--- config.mk ---
export PLATFORM = asap7
export DESIGN_NAME = multicycle_control_fsm
export DESIGN_NICKNAME = d
export VERILOG_FILES = /design/src/rtl/multicycle_control_fsm.sv
export SDC_FILE = /design/constraint.sdc
export NUM_CORES = 1
export LEC_CHECK = 0
export ABC_AREA = 1
export BUFFER_PORTS_ARGS = -buffer_cell BUFx2_ASAP7_75t_R
export CORE_AREA = 1 1 7.8 8
export CORNER = BC
export DETAILED_ROUTE_END_ITERATION = 6
export DIE_AREA = 0 0 8.8 9
export REMOVE_ABC_BUFFERS = 1
export SLEW_MARGIN = 20
export SYNTH_ARGS = -nofsm -noshare
export SYNTH_HDL_FRONTEND = slang
export SYNTH_SLANG_ARGS = --single-unit
--- constraint.sdc ---
# times in ps, capacitances in fF
create_clock -name clk -period 370 [get_ports clk]
set_input_delay 37 -clock clk [delete_from_list [all_inputs] [get_ports clk]]
set_output_delay 37 -clock clk [all_outputs]
set_load 3 [all_outputs]
--- src/rtl/multicycle_control_fsm.sv ---
//------------------------------------------------------------------------------
// Module   : multicycle_control_fsm
// Purpose  : Multicycle control unit for the 16-bit CPE142 processor. Walks each
//            instruction through FETCH/DECODE/EXEC/MEM/WB, drives the datapath
//            enables and mux selects, guards memory accesses with a watchdog
//            and parks the machine in HALT on a HALT opcode or memory timeout.
// Ports    : clk, rst (async, active-high)
//            opcode[3:0], branch_cond, mem_ready        - inputs
//            pc_write, pc_src[1:0], ir_write, mem_read,
//            mem_write, reg_write, alu_src, mem_to_reg,
//            ext_sel                                    - datapath controls
//            state[2:0], halted, mem_fault, illegal_op  - status / debug
// Revision : 1.0 - initial release
//------------------------------------------------------------------------------
`default_nettype none

module multicycle_control_fsm #(
  parameter int unsigned TIMEOUT = 15
) (
  input  logic       clk,
  input  logic       rst,
  input  logic [3:0] opcode,
  input  logic       branch_cond,
  input  logic       mem_ready,
  output logic       pc_write,
  output logic [1:0] pc_src,
  output logic       ir_write,
  output logic       mem_read,
  output logic       mem_write,
  output logic       reg_write,
  output logic       alu_src,
  output logic       mem_to_reg,
  output logic       ext_sel,
  output logic [2:0] state,
  output logic       halted,
  output logic       mem_fault,
  output logic       illegal_op
);

  typedef enum logic [2:0] {
    S_FETCH  = 3'd0,
    S_DECODE = 3'd1,
    S_EXEC   = 3'd2,
    S_MEM    = 3'd3,
    S_WB     = 3'd4,
    S_HALT   = 3'd5
  } state_t;

  // Fault fires in the stall cycle that would bring the counter to TIMEOUT.
  localparam logic [7:0] WD_LIMIT = 8'(TIMEOUT - 1);

  state_t     state_q, state_d;
  logic [7:0] wd_q;
  logic       fault_q;

  // Opcode classes
  logic is_rtype, is_imm, is_branch, is_lw, is_sw, is_jmp, is_halt, is_legal;
  assign is_rtype  = (opcode == 4'b0000);
  assign is_imm    = (opcode == 4'b0001) || (opcode == 4'b0010) || (opcode == 4'b0011);
  assign is_branch = (opcode == 4'b0100) || (opcode == 4'b0101) || (opcode == 4'b0110);
  assign is_lw     = (opcode == 4'b1000);
  assign is_sw     = (opcode == 4'b1011);
  assign is_jmp    = (opcode == 4'b1100);
  assign is_halt   = (opcode == 4'b1111);
  assign is_legal  = is_rtype | is_imm | is_branch | is_lw | is_sw | is_jmp | is_halt;

  // mem_ready only matters while a memory access is outstanding.
  logic stall, timeout_hit;
  assign stall       = ((state_q == S_FETCH) || (state_q == S_MEM)) && !mem_ready;
  assign timeout_hit = stall && (wd_q == WD_LIMIT);

  // State register, watchdog and sticky fault flag
  always_ff @(posedge clk or posedge rst) begin
    if (rst) begin
      state_q <= S_FETCH;
      wd_q    <= 8'd0;
      fault_q <= 1'b0;
    end else begin
      state_q <= state_d;
      // Any non-stall cycle (completion, or any other state) zeroes the
      // counter, so every entry into FETCH/MEM starts from 0.
      wd_q    <= stall ? wd_q + 8'd1 : 8'd0;
      if (timeout_hit) fault_q <= 1'b1;
    end
  end

  // Raw controls before the reset gate
  logic       pc_write_c, ir_write_c, mem_read_c, mem_write_c, reg_write_c;
  logic       alu_src_c, mem_to_reg_c, ext_sel_c, halted_c, illegal_c;
  logic [1:0] pc_src_c;

  always_comb begin
    state_d      = state_q;
    pc_write_c   = 1'b0;
    pc_src_c     = 2'b00;
    ir_write_c   = 1'b0;
    mem_read_c   = 1'b0;
    mem_write_c  = 1'b0;
    reg_write_c  = 1'b0;
    alu_src_c    = 1'b0;
    mem_to_reg_c = 1'b0;
    ext_sel_c    = 1'b0;
    halted_c     = 1'b0;
    illegal_c    = 1'b0;

    case (state_q)
      S_FETCH: begin
        if (timeout_hit) begin
          state_d = S_HALT;
        end else begin
          mem_read_c = 1'b1;
          if (mem_ready) begin
            ir_write_c = 1'b1;
            pc_write_c = 1'b1;
            pc_src_c   = 2'b00;
            state_d    = S_DECODE;
          end
        end
      end
      S_DECODE: begin
        ext_sel_c = is_jmp;
        if (!is_legal) begin
          illegal_c = 1'b1;
          state_d   = S_FETCH;
        end else begin
          state_d = S_EXEC;
        end
      end
      S_EXEC: begin
        ext_sel_c = is_jmp;
        alu_src_c = is_imm | is_lw | is_sw;
        if (is_rtype || is_imm) begin
          state_d = S_WB;
        end else if (is_lw || is_sw) begin
          state_d = S_MEM;
        end else if (is_branch) begin
          pc_write_c = branch_cond;
          pc_src_c   = 2'b01;
          state_d    = S_FETCH;
        end else if (is_jmp) begin
          pc_write_c = 1'b1;
          pc_src_c   = 2'b10;
          state_d    = S_FETCH;
        end else if (is_halt) begin
          state_d = S_HALT;
        end else begin
          state_d = S_FETCH;
        end
      end
      S_MEM: begin
        if (timeout_hit) begin
          state_d = S_HALT;
        end else begin
          mem_read_c  = is_lw;
          mem_write_c = is_sw;
          if (mem_ready) state_d = is_lw ? S_WB : S_FETCH;
        end
      end
      S_WB: begin
        reg_write_c  = 1'b1;
        mem_to_reg_c = is_lw;
        state_d      = S_FETCH;
      end
      S_HALT: begin
        halted_c = 1'b1;
      end
      default: begin
        state_d = S_FETCH;
      end
    endcase
  end

  // rst gates every output combinationally so no partial write can escape
  // in the cycle reset is raised.
  assign pc_write   = pc_write_c   & ~rst;
  assign pc_src     = pc_src_c     & {2{~rst}};
  assign ir_write   = ir_write_c   & ~rst;
  assign mem_read   = mem_read_c   & ~rst;
  assign mem_write  = mem_write_c  & ~rst;
  assign reg_write  = reg_write_c  & ~rst;
  assign alu_src    = alu_src_c    & ~rst;
  assign mem_to_reg = mem_to_reg_c & ~rst;
  assign ext_sel    = ext_sel_c    & ~rst;
  assign state      = state_q      & {3{~rst}};
  assign halted     = halted_c     & ~rst;
  assign mem_fault  = fault_q      & ~rst;
  assign illegal_op = illegal_c    & ~rst;

endmodule

`default_nettype wire

# Yosys cells after proc, flatten, opt, wreduce, memory -nomap -nowiden
# Cells that the tools add are included.
[totals]
output_inout_bits = 16
register_bits = 12
elab_cells = 97
[classes]
bitwise_logic = 23
n_mux = 38
n_addsub = 1
n_eq_ne = 18
n_reduce_logical = 14
[op_table]
columns = ["cell", "n"]
rows = [
  ["$mux W3", 10],
  ["$mux W1", 18],
  ["$eq A4 B4 Y1 const B", 4],
  ["$pmux W3 S5", 1],
  ["$eq A4 B3 Y1 const B", 3],
  ["$mux W2", 6],
  ["$and A1 B1 Y1", 11],
  ["$add A8 B1 Y8 const B", 1],
  ["$eq A4 B2 Y1 const B", 2],
  ["$eq A8 B4 Y1 const B", 1],
  ["$mux W8", 1],
  ["$or A1 B1 Y1", 8],
  ["$logic_or A1 B1 Y1", 7],
  ["$eq A3 B2 Y1 const B", 2],
  ["$eq A3 B3 Y1 const B", 2],
  ["$ne A3 B3 Y1 const B", 2],
  ["$eq A4 B1 Y1 const B", 1],
  ["$logic_not A4 Y1", 1],
  ["$pmux W1 S2", 2],
  ["$and A3 B3 Y3", 1],
  ["$eq A3 B1 Y1 const B", 1],
  ["$logic_not A3 Y1", 1],
  ["$reduce_and A3 Y1", 1],
  ["$and A2 B2 Y2", 1],
  ["other kinds (4)", 6],
]

# Logic depth before layout (Yosys ltp)
# Gate-level depths: netlist of run 1.
[logic_depth]
ltp_word = 12
mapped_depth = 8
depth_no_buf = 7

# Least setup slack after synthesis of run 1
# Ideal clock, no wire load.
[synth_path]
path_kind = "flip-flop to output port"
start = "reg state_q[2]"
end = "out mem_read"
stages_incl_launch_ff = 7
slack_ps = 163.2
arrival_time_ps = 169.8
n_path_buf = 0
path_cell_list = "DFFASRHQNx1 > INVx8 > NOR3x1 > OAI21x1 > NOR2x2 > NOR2x1 > OA21x2"
[synth_via]
elab_chain_len = 7
[synth_lines]
columns = ["item", "line", "rtl"]
rows = [
  ["from (decl)", "52", "state_t state_q, state_d;"],
  ["from (signal assigned)", "79", "state_q <= state_d;"],
  ["$eq A3 B2 Y1 / $logic_not A3 Y1 (equally long branches)", "69, 106", ""],
  ["$logic_or A1 B1 Y1", "69", "assign stall = ((state_q == S_FETCH) || (state_q == S_MEM)) && !mem_ready;"],
  ["$logic_and A1 B1 Y1", "69", ""],
  ["$logic_and A1 B1 Y1", "70", "assign timeout_hit = stall && (wd_q == WD_LIMIT);"],
  ["$mux W1, on equally long branches", "151, 108", ""],
  ["$pmux W1 S2 *", "106", "case (state_q)"],
  ["$and A1 B1 Y1 *", "178", "assign mem_read = mem_read_c & ~rst;"],
  ["to (decl)", "28", "output logic mem_read,"],
]
# Mark *: on every way between the ends. The rest lies on a longest branch, timed or not.

# Final worst setup path of run 1
[layout_path]
start = "reg state_q[1]"
end = "out mem_read"
# Same word-level chain as after synthesis.

==> results.cfg, run 1 <==
[status]
status = finished, final reports clean

[power]
switching_power_mw = 0.02583
pwr-share-clk_pct = 47.7
powerDensity_mw_per_mm2 = 4340
p_comb_share_pct = 16.0
p_int_mw = 0.05693
seqPwrFrac_pct = 36.3
p_leak_nw = 10.18
vdd_ir_drop_max_mv = 0.9643
swShare_pct = 31.20

[route]
viasPerCell = 5.370
wirelength_um = 280
drt_pre_antenna_iters = 2
top_layer_used = M5
vias = 1160
route.m3.wl_um = 132
route.detailed.drc = 0
detail_route.wl_per_cell_um = 1.296
m4_length_um = 19
drt_iter0_drc = 40
ant_nets = 0
wl_m2_um = 118

[setup_path]
reg2reg_depth = 4
critPathLaunchType = flop
critPathKind = flop to output pin
path_max_fanout = 8
end_kind = output pin
arrival_ps = 229
required_ps = 333

[synthesis]
synthSimpleGateAreaFrac_pct = 46.84
synth_compound_area_share_pct = 14.54
yosys_most_used_dff = DFFASRHQNx1
syn_avg_cell_area_um2 = 0.1179
synth_comb_area_leader = simple AND/OR/NAND/NOR gates
synth-warning-count = 1
synth_area_leader_cell = DFFASRHQNx1
synthArstFlopShare_pct = 100.0
synthAdderAreaFrac_pct = 0
syn_area_um2 = 15.44
synth.area.top_cells = DFFASRHQNx1, NOR2x1, NAND2x1, AND3x1, OAI21x1
synth_cells = 131
ys_ff_latch = 12
synth_top_area_share_pct = 29.46
synth_xor_area_share_pct = 0
ys_seq_area_share_pct = 29.46
ys_types = 27

[run]
maxCapViolCount = 0

[cts]
cts.repair.resized = 0
clk_pin_slew_worst_paths_ps = 17
cts_root_buf = BUFx2
clk-insertion-delay-late_ps = 30
clockBufferDepth = 2
cts_made_buffers = 3
postCtsSetupBuffers = 0
cts_hold_buf = 0
cts_tree = done
cts.sink_count = 12
cts_max_level = 1

[placed_design]
hpwlAfterDp_um = 234.5
place_ws_ps = 138.3
place.gp.congestion = 0.5084
dpl-instance-area_um2 = 18.68
io_buffers = 23

[floorplanning]
initial_utilization_pct = 33.89
die_x_um = 8.800
pin_count = 24
dieArea_um2 = 79.20
fp.dieH_um = 9
rows = 25
fp.coreArea_um2 = 45.56

[layout]
most-common-layout-cells = NOR2x1, BUFx2, NAND2x1, INVx1
num_antenna_cells = 0
fillCellCount = 246
fin_util_pct = 41.86
nets = 175
fin_area_um2 = 19.07
drive_gt1_share_pct = 25.90
syn_to_final_growth_pct = 23.51

[sta]
finalSetupViolCount = 0
fmax_mhz = 3756
period_minus_slack_ps = 266.2
relSlewSlack_pct = 68.96
fin_setup_tns_ps = 0
slew_violations = 0
fin_skew_ps = 1.689
worst_pin_slew_ps = 99.32
post-route-period-util_pct = 71.95
timing.final.ws_setup_ps = 103.8
hold_viol_final = 0
hold-worst-slack_ps = 35.45
rsz0062_at_grt = false

[grt]
grt_pass1_wl_um = 469
gr-total-overflow = 0
grt_pass1_vias = 1050
grt_usage_pct = 4.675
grt_max_degree = 18

[hold_path]
hold_path_class = primary input to flop
hold_depth = 4
==> through the flow <==
step	power (mW)	instances
3_3_place_gp	0.04399	212
6_report	0.08277	216
4_1_cts	0.08341	216
2_1_floorplan	0.03951	139
3_5_place_dp	0.04416	212
5_1_grt	0.08549	216
==> cell families after synthesis <==
group	Yosys count
AND/OR/NAND/NOR	76
AO/OA/AOI/OAI	20
buffers and inverters	22
other	1
flip-flops	12
==> worst paths after layout <==
| kind | slack, ps | start | end |
|---|---|---|---|
| max in group asynchronous | 310 | rst | state_q[1]$_DFFE_PP0P_ |
| worst max register to register | 182 | state_q[1]$_DFFE_PP0P_ | state_q[2]$_DFFE_PP0P_ |
| worst max-delay path | 104 | state_q[1]$_DFFE_PP0P_ | mem_read |
| worst min register to register | 39 | fault_q$_DFFE_PP0P_ | fault_q$_DFFE_PP0P_ |
| min in group asynchronous | 37 | rst | wd_q[0]$_DFF_PP0_ |
| worst min-delay path | 35 | mem_ready | fault_q$_DFFE_PP0P_ |
==> worst max-delay path: stages (launching register included) <==
cell and delay, ps:
DFFASRHQNx1 67, NOR3x1 31, OAI21x1 42, NOR2x2 17, NOR2x1 9, OA21x2 16
BUFx2 16
==> per-layer routing <==
metal / up-vias / GRT usage, %
M3: 47 / 9.166
M5: 0 / 1.350
M7: - / 0
M1: 472 / -
M4: 12 / 1.563
M2: 629 / 10.62
M6: 0 / 0
==> flip-flops by register name, indices dropped and copies added, names as in the netlist <==
name / flops
wd_q: 8
state_q: 3
fault_q: 1
==> power groups by stage <==
stage | logic (mW) | clock network (mW) | registers [mW]
2_1_floorplan | 0.00861 | 0 | 0.0309
3_3_place_gp | 0.0131 | 0 | 0.0309
3_5_place_dp | 0.0133 | 0 | 0.0309
4_1_cts | 0.0133 | 0.0401 | 0.0300
5_1_grt | 0.0139 | 0.0416 | 0.0300
6_report | 0.0132 | 0.0395 | 0.0300
==> cell usage after synthesis, types with 2 or more instances <==
cell / n
NOR3x1: 2
AND3x1: 10
INVx1: 16
OAI21x1: 7
OA21x2: 2
AOI21x1: 6
NOR2x2: 3
NOR2x1: 26
DFFASRHQNx1: 12
AO21x1: 3
AND2x2: 4
BUFx6f: 2
AND4x1: 3
NAND2x1: 22
==> area by class of cell <==
| type | instances | area (um^2) | share of cell area, % |
|---|---|---|---|
| clock buffer | 4 | 0.3937 | 2.064 |
| inverter | 19 | 0.9914 | 5.199 |
| multi-input combinational | 96 | 9.477 | 49.69 |
| sequential | 12 | 4.549 | 23.85 |
| tap | 50 | 1.458 | 7.645 |
| tie | 12 | 0.5249 | 2.752 |
| timing repair buffer | 23 | 1.677 | 8.792 |
Note: power is estimated with default switching activity, not from simulation.
==> inputs of run 2 (changes only) <==
--- a/config.mk
+++ b/config.mk
@@ -5,12 +5,12 @@
 export SDC_FILE = /design/constraint.sdc
 export NUM_CORES = 1
 export LEC_CHECK = 0
-export ABC_AREA = 1
+export ABC_AREA = 0
 export BUFFER_PORTS_ARGS = -buffer_cell BUFx2_ASAP7_75t_R
-export CORE_AREA = 1 1 7.8 8
+export CORE_AREA = 1 1 7.5 7.7
 export CORNER = BC
 export DETAILED_ROUTE_END_ITERATION = 6
-export DIE_AREA = 0 0 8.8 9
+export DIE_AREA = 0 0 8.5 8.7
 export REMOVE_ABC_BUFFERS = 1
 export SLEW_MARGIN = 20
 export SYNTH_ARGS = -nofsm -noshare
==> constraint.sdc (replaced) <==
# times in ps, capacitances in fF
create_clock -name clk -period 266 [get_ports clk]
set_input_delay 26.6 -clock clk [delete_from_list [all_inputs] [get_ports clk]]
set_output_delay 26.6 -clock clk [all_outputs]
set_load 3 [all_outputs]
==> run 2 against run 1 <==
- synthesized area is 7.3% lower
- sequential share of layout area up 2.1 points
- highest routed layer unchanged
- combinational power grew to 14 times the previous value
- largest cell class unchanged
- worst setup slack worse by 87 ps
==> results.cfg, run 2 <==
[status]
status = finished, final reports clean

[layout]
most-common-layout-cells = BUFx2, AND3x1, DFFASRHQNx1, TIEHIx1, NAND2x1
drive_gt1_share_pct = 39.01
syn_to_final_growth_pct = 22.40
num_antenna_cells = 0
nets = 150
fin_area_um2 = 17.53
final_common_cell = BUFx2
regMostFlops = wd_q
largest_register_ff_count = 8
reg_top3 = wd_q x8, state_q x3, fault_q x1
fillCellCount = 235

[setup_path]
required_ps = 239
worstReg2RegEnd = state_q[1]$_DFFE_PP0P_
critPathLaunchType = flop
critPathCapture = mem_read
arrival_ps = 222
critPathKind = flop to output pin
critPathLaunch = state_q[1]$_DFFE_PP0P_
regToRegStartpoint = wd_q[0]$_DFF_PP0_
path_max_fanout = 9
reg2reg_depth = 4
end_kind = output pin
r2r_setup_slack_ps = 77

[grt]
grt_usage_pct = 4.996
gr-total-overflow = 0
grt_pass1_vias = 1049
grt_pass1_wl_um = 469
grt_max_degree = 13

[placed_design]
hpwlAfterDp_um = 230.9
place.gp.congestion = 0.5006
place_ws_ps = 52.48
dpl-instance-area_um2 = 17.13
io_buffers = 23

[power]
p_leak_nw = 8.846
vdd_ir_drop_max_mv = 3.325
power_mw = 0.3404
powerDensity_mw_per_mm2 = 19430

[route]
ant_nets = 0
drt_pre_antenna_iters = 4
viasPerCell = 5.825
wirelength_um = 281
m4_length_um = 21
vias = 1101
route.detailed.drc = 0
route.m3.wl_um = 140
wl_m2_um = 102
detail_route.wl_per_cell_um = 1.487
drt_iter0_drc = 12
top_layer_used = M5

[sta]
slew_violations = 0
hold_viol_final = 0
worst_pin_slew_ps = 67.96
post-route-period-util_pct = 93.64
rsz0062_at_grt = false
relSlewSlack_pct = 78.76
period_minus_slack_ps = 249.1
fin_skew_ps = 2.209
timing.final.ws_setup_ps = 16.91
fmax_mhz = 4015
fin_setup_tns_ps = 0
hold-worst-slack_ps = 24.56
finalSetupViolCount = 0

[synthesis]
yosys_most_used_dff = DFFASRHQNx1
synth-warning-count = 1
synth_top_area_share_pct = 31.77
yosys-top-cells-count = AND3x1, DFFASRHQNx1, NAND2x1, NOR2x1
syn_area_um2 = 14.32
yosysMostFrequentCell = AND3x1
syn_avg_cell_area_um2 = 0.1314
ys_ff_latch = 12
synth.area.top_cells = DFFASRHQNx1, AND3x1, NAND2x1, NOR2x1, AND2x2
synth_area_leader_cell = DFFASRHQNx1
ys_seq_area_share_pct = 31.77
synthArstFlopShare_pct = 100.0
ys_types = 32
synth_cells = 109

[hold_path]
hold_path_class = primary input to asynchronous set/reset pin

[cts]
cts_tree = done
cts_hold_buf = 0
clk-insertion-delay-late_ps = 30
clk_pin_slew_worst_paths_ps = 17
cts_root_buf = BUFx2
cts.sink_count = 12
postCtsSetupBuffers = 0
cts_max_level = 1
cts_made_buffers = 3
cts.repair.resized = 0
clockBufferDepth = 2

[floorplanning]
fp.dieH_um = 8.700
rows = 24
dieArea_um2 = 73.95
fp.coreArea_um2 = 41.64
die_x_um = 8.500
pin_count = 24
initial_utilization_pct = 34.39

[run]
maxCapViolCount = 0
==> run 2: critical path, stage by stage (launching register included) <==
cell	delay [ps]
DFFASRHQNx1	69
XOR2x1	28
NOR3x1	34
NAND2x2	21
AND3x1	20
BUFx2	17
==> run 2: routing by layer <==
metal,GRT usage [%],up-vias
M1,-,426
M2,9.989,607
M3,9.863,49
M4,2.622,19
M5,1.970,0
M6,0,0
M7,0,-
==> run 2: cells by family (layout without fill, tap and decap cells) <==
kind of cell | count (synthesis) | in the layout | share of synthesized area [%]
XOR/XNOR | 5 | 5 | 5.703
AO/OA/AOI/OAI | 14 | 14 | 13.54
flip-flops | 12 | 12 | 31.77
buffers and inverters | 16 | 37 | 8.859
other | 1 | 12 | 0.3055
AND/OR/NAND/NOR | 61 | 61 | 39.82
==> run 2: where the power goes <==
| part | total [mW] | leakage [nW] | internal, mW | switching (mW) |
|---|---|---|---|---|
| clock | 0.0547 | 0.283 | 0.0320 | 0.0228 |
| sequential | 0.0944 | 1.27 | 0.0674 | 0.0270 |
| combinational | 0.191 | 7.29 | 0.0961 | 0.0952 |
==> run 2: how the worst min path moves through the flow <==
stage / from / endpoint / slack, ps / depth (start not counted)
global route: rst / state_q[2]$_DFFE_PP0P_ / 25 / 3
floorplan: rst / fault_q$_DFFE_PP0P_ / 29 / 1
CTS: rst / state_q[2]$_DFFE_PP0P_ / 24 / 3
global placement: fault_q$_DFFE_PP0P_ / fault_q$_DFFE_PP0P_ / 39 / 1
finish: rst / state_q[2]$_DFFE_PP0P_ / 25 / 3
detailed placement: fault_q$_DFFE_PP0P_ / fault_q$_DFFE_PP0P_ / 40 / 1
==> run 2: metrics by stage <==
stage | util (%) | instances
after floorplan | - | 112
after detailed placement | 41.14 | 185
final | 42.09 | 189
after CTS | 42.09 | 189
after global routing | 42.09 | 189
after global placement | 41.14 | 185
==> run 2: final cells by class <==
cell class / instances / area [um^2] / area share [%]
clock buffers: 4 / 0.3937 / 2.246
inverters: 8 / 0.3499 / 1.997
multi-input cells: 80 / 8.456 / 48.25
flip-flops and latches: 12 / 4.549 / 25.96
well taps: 48 / 1.400 / 7.987
tie cells: 12 / 0.5249 / 2.995
repair buffers: 25 / 1.852 / 10.57
==> inputs of run 3 (changes only) <==
--- a/config.mk
+++ b/config.mk
@@ -7,12 +7,13 @@
 export LEC_CHECK = 0
 export ABC_AREA = 0
 export BUFFER_PORTS_ARGS = -buffer_cell BUFx2_ASAP7_75t_R
-export CORE_AREA = 1 1 7.5 7.7
+export CORE_AREA = 1 1 6.4 9.2
 export CORNER = BC
 export DETAILED_ROUTE_END_ITERATION = 6
-export DIE_AREA = 0 0 8.5 8.7
+export DIE_AREA = 0 0 7.4 10.2
 export REMOVE_ABC_BUFFERS = 1
 export SLEW_MARGIN = 20
 export SYNTH_ARGS = -nofsm -noshare
 export SYNTH_HDL_FRONTEND = slang
 export SYNTH_SLANG_ARGS = --single-unit
+export TNS_END_PERCENT = 20
==> constraint.sdc (replaced) <==
# times in ps, capacitances in fF
create_clock -name clk -period 300 [get_ports clk]
set_input_delay 30 -clock clk [delete_from_list [all_inputs] [get_ports clk]]
set_output_delay 30 -clock clk [all_outputs]
set_load 3 [all_outputs]
==> run 3 against run 2 <==
- sequential share of layout area fell by 0.13 points
- via count decreased by 1.9%
- die area is 2.1% higher
- clock skew is 0.56 ps lower
- core utilization decreased by 1.4 points
- sequential power is 3.7% lower
- non-clock buffer count decreased by 1
- highest routed layer unchanged
==> results.cfg, run 3 (synthesis results as in run 2) <==
[floorplanning]
die_x_um = 7.400
initial_utilization_pct = 33.06
fp.dieH_um = 10.20
pin_count = 24
dieArea_um2 = 75.48
rows = 30
fp.coreArea_um2 = 43.30

[layout]
num_antenna_cells = 0
nets = 149
multiInputGateArea_um2 = 8.456
fin_util_pct = 40.67
fin_area_um2 = 17.61
reg_top3 = wd_q x8, state_q x3, fault_q x1
most-common-layout-cells = BUFx2, AND3x1, DFFASRHQNx1, TIEHIx1, NAND2x1
syn_to_final_growth_pct = 23.01
regMostFlops = wd_q
seqCellArea_um2 = 4.549
fillCellCount = 238
final_common_cell = BUFx2
drive_gt1_share_pct = 38.13
largest_register_ff_count = 8

[placed_design]
place.gp.congestion = 0.5552
place_ws_ps = 81.64
io_buffers = 23
dpl-instance-area_um2 = 17.39
hpwlAfterDp_um = 248.2

[sta]
rsz0062_at_grt = false
fmax_mhz = 3944
worst_pin_slew_ps = 68.02
relSlewSlack_pct = 78.74
fin_skew_ps = 1.646
fin_setup_tns_ps = 0
slew_violations = 0
finalSetupViolCount = 0
hold_viol_final = 0
timing.final.ws_setup_ps = 46.45
period_minus_slack_ps = 253.5
post-route-period-util_pct = 84.52

[power]
powerDensity_mw_per_mm2 = 16140
p_leak_nw = 8.623
vdd_ir_drop_max_mv = 4.445
power_mw = 0.2842

[hold_path]
hold_path_class = primary input to asynchronous set/reset pin

[grt]
grt_pass1_vias = 1077
gr-total-overflow = 0
grt_usage_pct = 5.170
grt_pass1_wl_um = 475
grt_max_degree = 12

[setup_path]
reg2reg_depth = 4
worstReg2RegEnd = state_q[1]$_DFFE_PP0P_
arrival_ps = 224
critPathLaunchType = flop
end_kind = output pin
required_ps = 270
regToRegStartpoint = wd_q[0]$_DFF_PP0_
critPathLaunch = state_q[0]$_DFFE_PP0P_
path_max_fanout = 11
r2r_setup_slack_ps = 111
critPathKind = flop to output pin
critPathCapture = mem_write

[route]
ant_nets = 0
vias = 1080
detail_route.wl_per_cell_um = 1.477
drt_pre_antenna_iters = 2
viasPerCell = 5.427
route.detailed.drc = 0
wirelength_um = 294
drt_iter0_drc = 28

[cts]
cts_hold_buf = 0
cts_made_buffers = 3
postCtsSetupBuffers = 0
clk-insertion-delay-late_ps = 30
clk_pin_slew_worst_paths_ps = 15
cts_root_buf = BUFx2
cts.sink_count = 12
clockBufferDepth = 2
cts_max_level = 1
cts.repair.resized = 0
cts_tree = done

[run]
maxCapViolCount = 0

[status]
status = finished, final reports clean
run 3: area by class of cell:
| cell class | count | share of cell area, % |
|---|---|---|
| Sequential cell | 12 | 25.83 |
| Multi-Input combinational cell | 80 | 48.01 |
| Inverter | 8 | 1.987 |
| Clock buffer | 3 | 1.242 |
| Tie cell | 12 | 2.980 |
| Tap cell | 60 | 9.934 |
| Timing Repair Buffer | 24 | 10.02 |
run 3: worst min path at each step:
stage / startpoint / to / slack (ps) / depth (start not counted)
after global placement: fault_q$_DFFE_PP0P_ / fault_q$_DFFE_PP0P_ / 39 / 1
final: rst / fault_q$_DFFE_PP0P_ / 11 / 2
after detailed placement: fault_q$_DFFE_PP0P_ / fault_q$_DFFE_PP0P_ / 39 / 1
after global routing: rst / fault_q$_DFFE_PP0P_ / 11 / 2
after floorplan: rst / fault_q$_DFFE_PP0P_ / 33 / 1
after CTS: rst / fault_q$_DFFE_PP0P_ / 10 / 2
run 3: stage by stage:
stage | instances | hold slack [ps]
floorplan | 112 | 32.70
global placement | 196 | 38.89
detailed placement | 196 | 39.17
CTS | 199 | 10.34
global route | 199 | 11.27
finish | 199 | 10.89
run 3: layer usage:
layer  vias up  share of wire (%)  global-route usage (%)  routed length [um]
M7           -                  0                       0                   0
M5           0                3.7                   1.909                  11
M2         588                 33                   9.173                  96
M1         423                  -                       -                   -
M3          55                 54                   11.19                 159
M4          14                9.2                   2.773                  27
M6           0                  0                       0                   0
run 3: worst max-delay path, cell delays in order, from the launching register on:
cell and delay, ps:
DFFASRHQNx1 69, XOR2x1 29, NOR3x1 34, NAND2x2 21
AND3x1 21, BUFx2 17
run 3: report_power, final:
part | internal [mW] | switching (mW)
clock | 0.0135 | 0.0181
sequential | 0.0599 | 0.0310
combinational | 0.0824 | 0.0793
